==> src/rtl/priority_decoder_if.sv <==
// Code-queue handshake bundle between an encoder-side producer and a one-hot consumer.
// The master side feeds codes and acknowledges; the slave side is the decoder.
interface priority_decoder_if #(
    parameter int DEPTH = 4
);
    localparam int CW = $clog2(DEPTH) + 1;

    logic [2:0]    in_code;
    logic          in_valid;
    logic          in_ready;
    logic [7:0]    out;
    logic          out_valid;
    logic          out_ack;
    logic [CW-1:0] count;

    modport master (
        output in_code, in_valid, out_ack,
        input  in_ready, out, out_valid, count
    );

    modport slave (
        input  in_code, in_valid, out_ack,
        output in_ready, out, out_valid, count
    );
endinterface

==> src/rtl/priority_decoder.sv <==
// Queued 3:8 decoder: codes are buffered in a small FIFO and presented one at a
// time as a registered one-hot word, held until the consumer acknowledges it.
//
// state | meaning
// IDLE  | nothing presented; out = 0, out_valid = 0
// DRIVE | head code decoded onto out, waiting for out_ack
module priority_decoder #(
    parameter int DEPTH = 4
) (
    input  logic               clk,
    input  logic               rst,
    priority_decoder_if.slave  bus
);
    localparam int PW = (DEPTH > 1) ? $clog2(DEPTH) : 1;
    localparam int CW = $clog2(DEPTH) + 1;

    typedef enum logic {
        IDLE,
        DRIVE
    } state_t;

    state_t        state;
    state_t        state_next;
    logic [2:0]    mem [DEPTH];
    logic [PW-1:0] wr_ptr;
    logic [PW-1:0] rd_ptr;
    logic [CW-1:0] count_q;
    logic [7:0]    out_q;
    logic [7:0]    out_next;
    logic          push;
    logic          pop;

    // Readiness looks only at the registered count, so a full queue refuses
    // a code even on a cycle where the head is being popped.
    assign bus.in_ready  = (count_q < CW'(DEPTH));
    assign push          = bus.in_valid && bus.in_ready;
    assign bus.out       = out_q;
    assign bus.out_valid = (state == DRIVE);
    assign bus.count     = count_q;

    always_comb begin
        state_next = state;
        out_next   = out_q;
        pop        = 1'b0;
        case (state)
            IDLE: begin
                if (count_q != '0) begin
                    pop        = 1'b1;
                    out_next   = 8'b1 << mem[rd_ptr];
                    state_next = DRIVE;
                end
            end
            DRIVE: begin
                if (bus.out_ack) begin
                    if (count_q != '0) begin
                        pop      = 1'b1;
                        out_next = 8'b1 << mem[rd_ptr];
                    end else begin
                        out_next   = 8'h00;
                        state_next = IDLE;
                    end
                end
            end
            default: begin
                out_next   = 8'h00;
                state_next = IDLE;
            end
        endcase
    end

    always_ff @(posedge clk) begin
        if (rst) begin
            state   <= IDLE;
            out_q   <= 8'h00;
            count_q <= '0;
            wr_ptr  <= '0;
            rd_ptr  <= '0;
        end else begin
            state <= state_next;
            out_q <= out_next;
            if (push) wr_ptr <= wr_ptr + PW'(1);
            if (pop)  rd_ptr <= rd_ptr + PW'(1);
            case ({push, pop})
                2'b10:   count_q <= count_q + CW'(1);
                2'b01:   count_q <= count_q - CW'(1);
                default: count_q <= count_q;
            endcase
        end
    end

    // Storage needs no reset: entries are only read behind a nonzero count.
    always_ff @(posedge clk) begin
        if (!rst && push) mem[wr_ptr] <= bus.in_code;
    end
endmodule

==> src/flat_wrapper.sv <==
// flat-port wrapper written by rule: the top's interface ports become plain ports
module priority_decoder_flat 
#(
    parameter int DEPTH = 4
)
  (clk, rst, bus_in_code, bus_in_valid, bus_out_ack, bus_in_ready, bus_out, bus_out_valid, bus_count);
  priority_decoder_if #(.DEPTH(DEPTH)) bus_i ();
  input  logic clk;
  input  logic rst;
  input wire logic [$bits(bus_i.in_code)-1:0] bus_in_code;
  input wire logic [$bits(bus_i.in_valid)-1:0] bus_in_valid;
  input wire logic [$bits(bus_i.out_ack)-1:0] bus_out_ack;
  output wire logic [$bits(bus_i.in_ready)-1:0] bus_in_ready;
  output wire logic [$bits(bus_i.out)-1:0] bus_out;
  output wire logic [$bits(bus_i.out_valid)-1:0] bus_out_valid;
  output wire logic [$bits(bus_i.count)-1:0] bus_count;
  assign bus_i.in_code = bus_in_code;
  assign bus_i.in_valid = bus_in_valid;
  assign bus_i.out_ack = bus_out_ack;
  assign bus_in_ready = bus_i.in_ready;
  assign bus_out = bus_i.out;
  assign bus_out_valid = bus_i.out_valid;
  assign bus_count = bus_i.count;
  priority_decoder #(.DEPTH(DEPTH)) u_core (.clk(clk), .rst(rst), .bus(bus_i));
endmodule
==> config.mk <==
export PLATFORM = asap7
export DESIGN_NAME = priority_decoder_flat
export DESIGN_NICKNAME = d
export VERILOG_FILES = /design/src/rtl/priority_decoder_if.sv /design/src/rtl/priority_decoder.sv /design/src/flat_wrapper.sv
export SDC_FILE = /design/constraint.sdc
export NUM_CORES = 1
export LEC_CHECK = 0
export BUFFER_PORTS_ARGS = -buffer_cell BUFx2_ASAP7_75t_R
export CAP_MARGIN = 40
export CORE_ASPECT_RATIO = 1.75
export CORE_UTILIZATION = 51
export CORNER = BC
export DETAILED_ROUTE_END_ITERATION = 6
export PLACE_DENSITY = 0.77
export SLEW_MARGIN = 10
export SYNTH_ARGS = -nofsm -noshare
export SYNTH_HDL_FRONTEND = slang
export SYNTH_SLANG_ARGS = --single-unit
export TNS_END_PERCENT = 10
==> constraint.sdc <==
# times in ps, capacitances in fF
create_clock -name clk -period 160 [get_ports clk]
set_input_delay 32 -clock clk [delete_from_list [all_inputs] [get_ports clk]]
set_output_delay 32 -clock clk [all_outputs]
set_load 10 [all_outputs]
==> key figures <==
Run status
  • Outcome: finished, violations left
  • Failing checks: setup timing

STA
  • Hold Violations, Final: 0
  • Setup ws final: -0.5752 ps
  • Final Cycle Share: 1.004
  • Fin crit period: 160.6 ps
  • Final Hold Slack: 10.22 ps
  • Clock Skews: approximately 2.9 ps
  • Max Slew Vio Count: 0
  • Final setup viols: 2
  • Tightest Pin Transition: approximately 41 ps
  • Unrepaired setup endpoints after global routing: yes
  • Max frequency: 6228 MHz
  • Worst-case headroom to the max-slew limit: 0.8711

Drt
  • TritonRoute pass-1 iters: 2
  • Post-DRT Antenna Nets: 0
  • Via density: 5.508
  • Post-route DRC: 0
  • Final wirelength: 313 um
  • Vias: 1300
  • DR WL/cell: approximately 1.3 um
  • Starting DRT DRC Count: 17

Setup path
  • Crit path DAT: between 100 and 150 ps
  • Worst Path Required: 128 ps
  • Max Fanout on Critical Path: 5
  • Crit path kind: reg2out
  • Crit end category: output pin
  • Worst Setup Start Kind: register

Final layout
  • Layout cell share with drive strength beyond 1: 0.4551
  • Nets@finish: roughly 180
  • Final instance area: 24.35 um^2
  • Antenna Cells: 0
  • P&R area growth vs syn: 25.37%

Synth
  • Post-Syn Instances: 145
  • Cell Area, Synth: 19.42 um^2
  • Leading area contributor after synthesis: DFFHQNx1
  • Syn nets: 152
  • Yosys cell types: 27
  • Synth area leaders: DFFHQNx1 45%, NAND2x1 9.0%, OA21x2 8.4%
  • Top cell type's share of synthesized area: 0.4505
  • Post-Syn Area per Cell: 0.1339 um^2
  • Seq/Total Area, Yosys: 0.4505
  • Leading register cell type out of synthesis: DFFHQNx1
  • Ys Warns: 1
  • Synthesis-stage register bit count: 30
  • Ys async rst share: 0

Power and ir drop
  • LEAKAGE: 15.97 nW
  • Pwr Density: 49250 nW/um^2
  • VDD IR max: 13210 uV
  • Overall Power: between 0.001 and 0.0015 W

GRT
  • Number of global-route vias before repair: 1288
  • Grt ovf: 0
  • GRT Util Overall: 0.06187
  • Largest net degree at the start of global routing: 13
  • First-pass GRT wire length: 528 um

Clock tree
  • # hold bufs at CTS: 0
  • Sink Count: 30
  • Root Buffer Master: BUFx2
  • CTS max path bufs: 2
  • CTS tree: done
  • Clock Pin Slew Worst Setup and Hold Paths: 20 ps
  • Clock Latency Late Sink: 36 ps
  • H-tree depth: 2
  • TritonCTS Buffers: 5

Placed design
  • Final HPWL DP: 247.5 um
  • GPL Wtd Cong: approximately 0.54
  • Placed inst area: 22.99 um^2
  • PortBufs: 19

Floorplan
  • Die Footprint: 67.72 um^2
  • Row cnt: 29
  • Die height: 10.16 um
  • # IOs: 20
  • Chip width: ~6.7 um
  • CORE AREA: between 30 and 40 um^2
  • Initial core utilization: 0.5404

Job
  • Max cap viols: 0

Worst hold path
  • Hold WC Path Type: in2reg
## area by class of cell
cell class | count | area (um^2)
timing repair buffer | 29 | 2.668
fill | 189 | 11.59
inverter | 22 | 1.035
tap | 58 | 1.691
multi-input combinational | 89 | 9.404
sequential | 30 | 8.763
clock buffer | 8 | 0.7873
## cell usage in the layout (no fill, tap or decap), drive strengths merged
master,Yosys,layout
NOR3,1,1
XOR2,1,1
OR3,2,2
OAI21,1,1
OA21,16,16
AND3,5,5
AOI21,2,2
NOR2,6,6
OR2,1,1
NAND2,20,20
AND4,1,1
BUF,4,37
AO21,6,6
INV,22,22
OR5,2,2
OR4,4,4
OA211,5,5
AND2,5,5
AO32,8,8
DFFHQN,30,30
XNOR2,3,3
## synth_stat cells (3+ instances only)
cell type  count
OA211x2        5
DFFHQNx1      30
AND3x1         4
AO32x1         8
NOR2x1         4
AO21x1         6
NAND2x1       20
XNOR2x2        3
AND2x2         5
INVx1         21
OR4x1          3
OA21x2        16
## path summary, 6_finish.rpt
| check | from | end | slack [ps] | cells after the start |
|---|---|---|---|---|
| max | u_core.bus.count[2] | bus_count[2] | -0.6 | 3 |
| min | rst | u_core.bus.out_valid | 10 | 2 |
| min reg2reg | u_core.bus.out[4] | u_core.bus.out[4] | 43 | 2 |
| max reg2reg | u_core.bus.count[2] | u_core.mem[2][0] | 2 | 6 |
## registers in the layout (all words and copies together), names as in the netlist, named ones only
register and cells:
u_core.bus.count 3, u_core.bus.out 8, u_core.bus.out_valid 1, u_core.mem 12, u_core.rd_ptr 2, u_core.wr_ptr 2
## cell families after synthesis
group                     count (synthesis)  share of synthesized area
AOI/OAI and AO/OA                        38                     0.2072
xor gates and xnor gates                  4                    0.03303
buffers and inverters                    26                    0.06982
and+or+nand+nor                          47                     0.2395
DFF                                      30                     0.4505
## critical path, stage by stage (launching register included)
cell and delay (ps):
DFFHQNx2 48, BUFx6f 18, INVx3 8, BUFx6f 17
## repair_timing
action                     in CTS  in global routing
resized for setup              14                  6
setup endpoints to repair       5                 12
hold endpoints to repair        0                  0
pin swaps                       2                  2
setup buffers                   2                  0
## metal layers
| metal | vias to the layer above | part of all wire | wire [um] | global-route usage |
|---|---|---|---|---|
| M3 | 39 | 0.56 | 176 | 0.1387 |
| M5 | 0 | 0.026 | 8 | 0.01994 |
| M7 | - | 0 | 0 | 0 |
| M4 | 9 | 0.067 | 21 | 0.02943 |
| M6 | 0 | 0 | 0 | 0 |
| M1 | 555 | - | - | - |
| M2 | 697 | 0.34 | 107 | 0.1105 |
## per-stage QoR
stage / util / cells / setup slack [ps] / setup TNS [ps]
final: 0.6775 / 236 / -0.5752 / -1.065
after global placement: 0.6398 / 227 / 4.127 / 0
after global routing: 0.6775 / 236 / -5.170 / -21.31
after detailed placement: 0.6398 / 227 / 2.778 / 0
after CTS: 0.6730 / 236 / -4.503 / -6.420
after floorplan: - / 145 / -27.41 / -298.9
## where the power goes
part	switching [W]	leakage [nW]	internal, W
combinational	0.000285	10.7	0.000257
clock	0.0000961	0.576	0.000107
sequential	0.0000473	4.68	0.000407
total	0.000429	16.0	0.000770
Power figures use the tool's default switching activity.
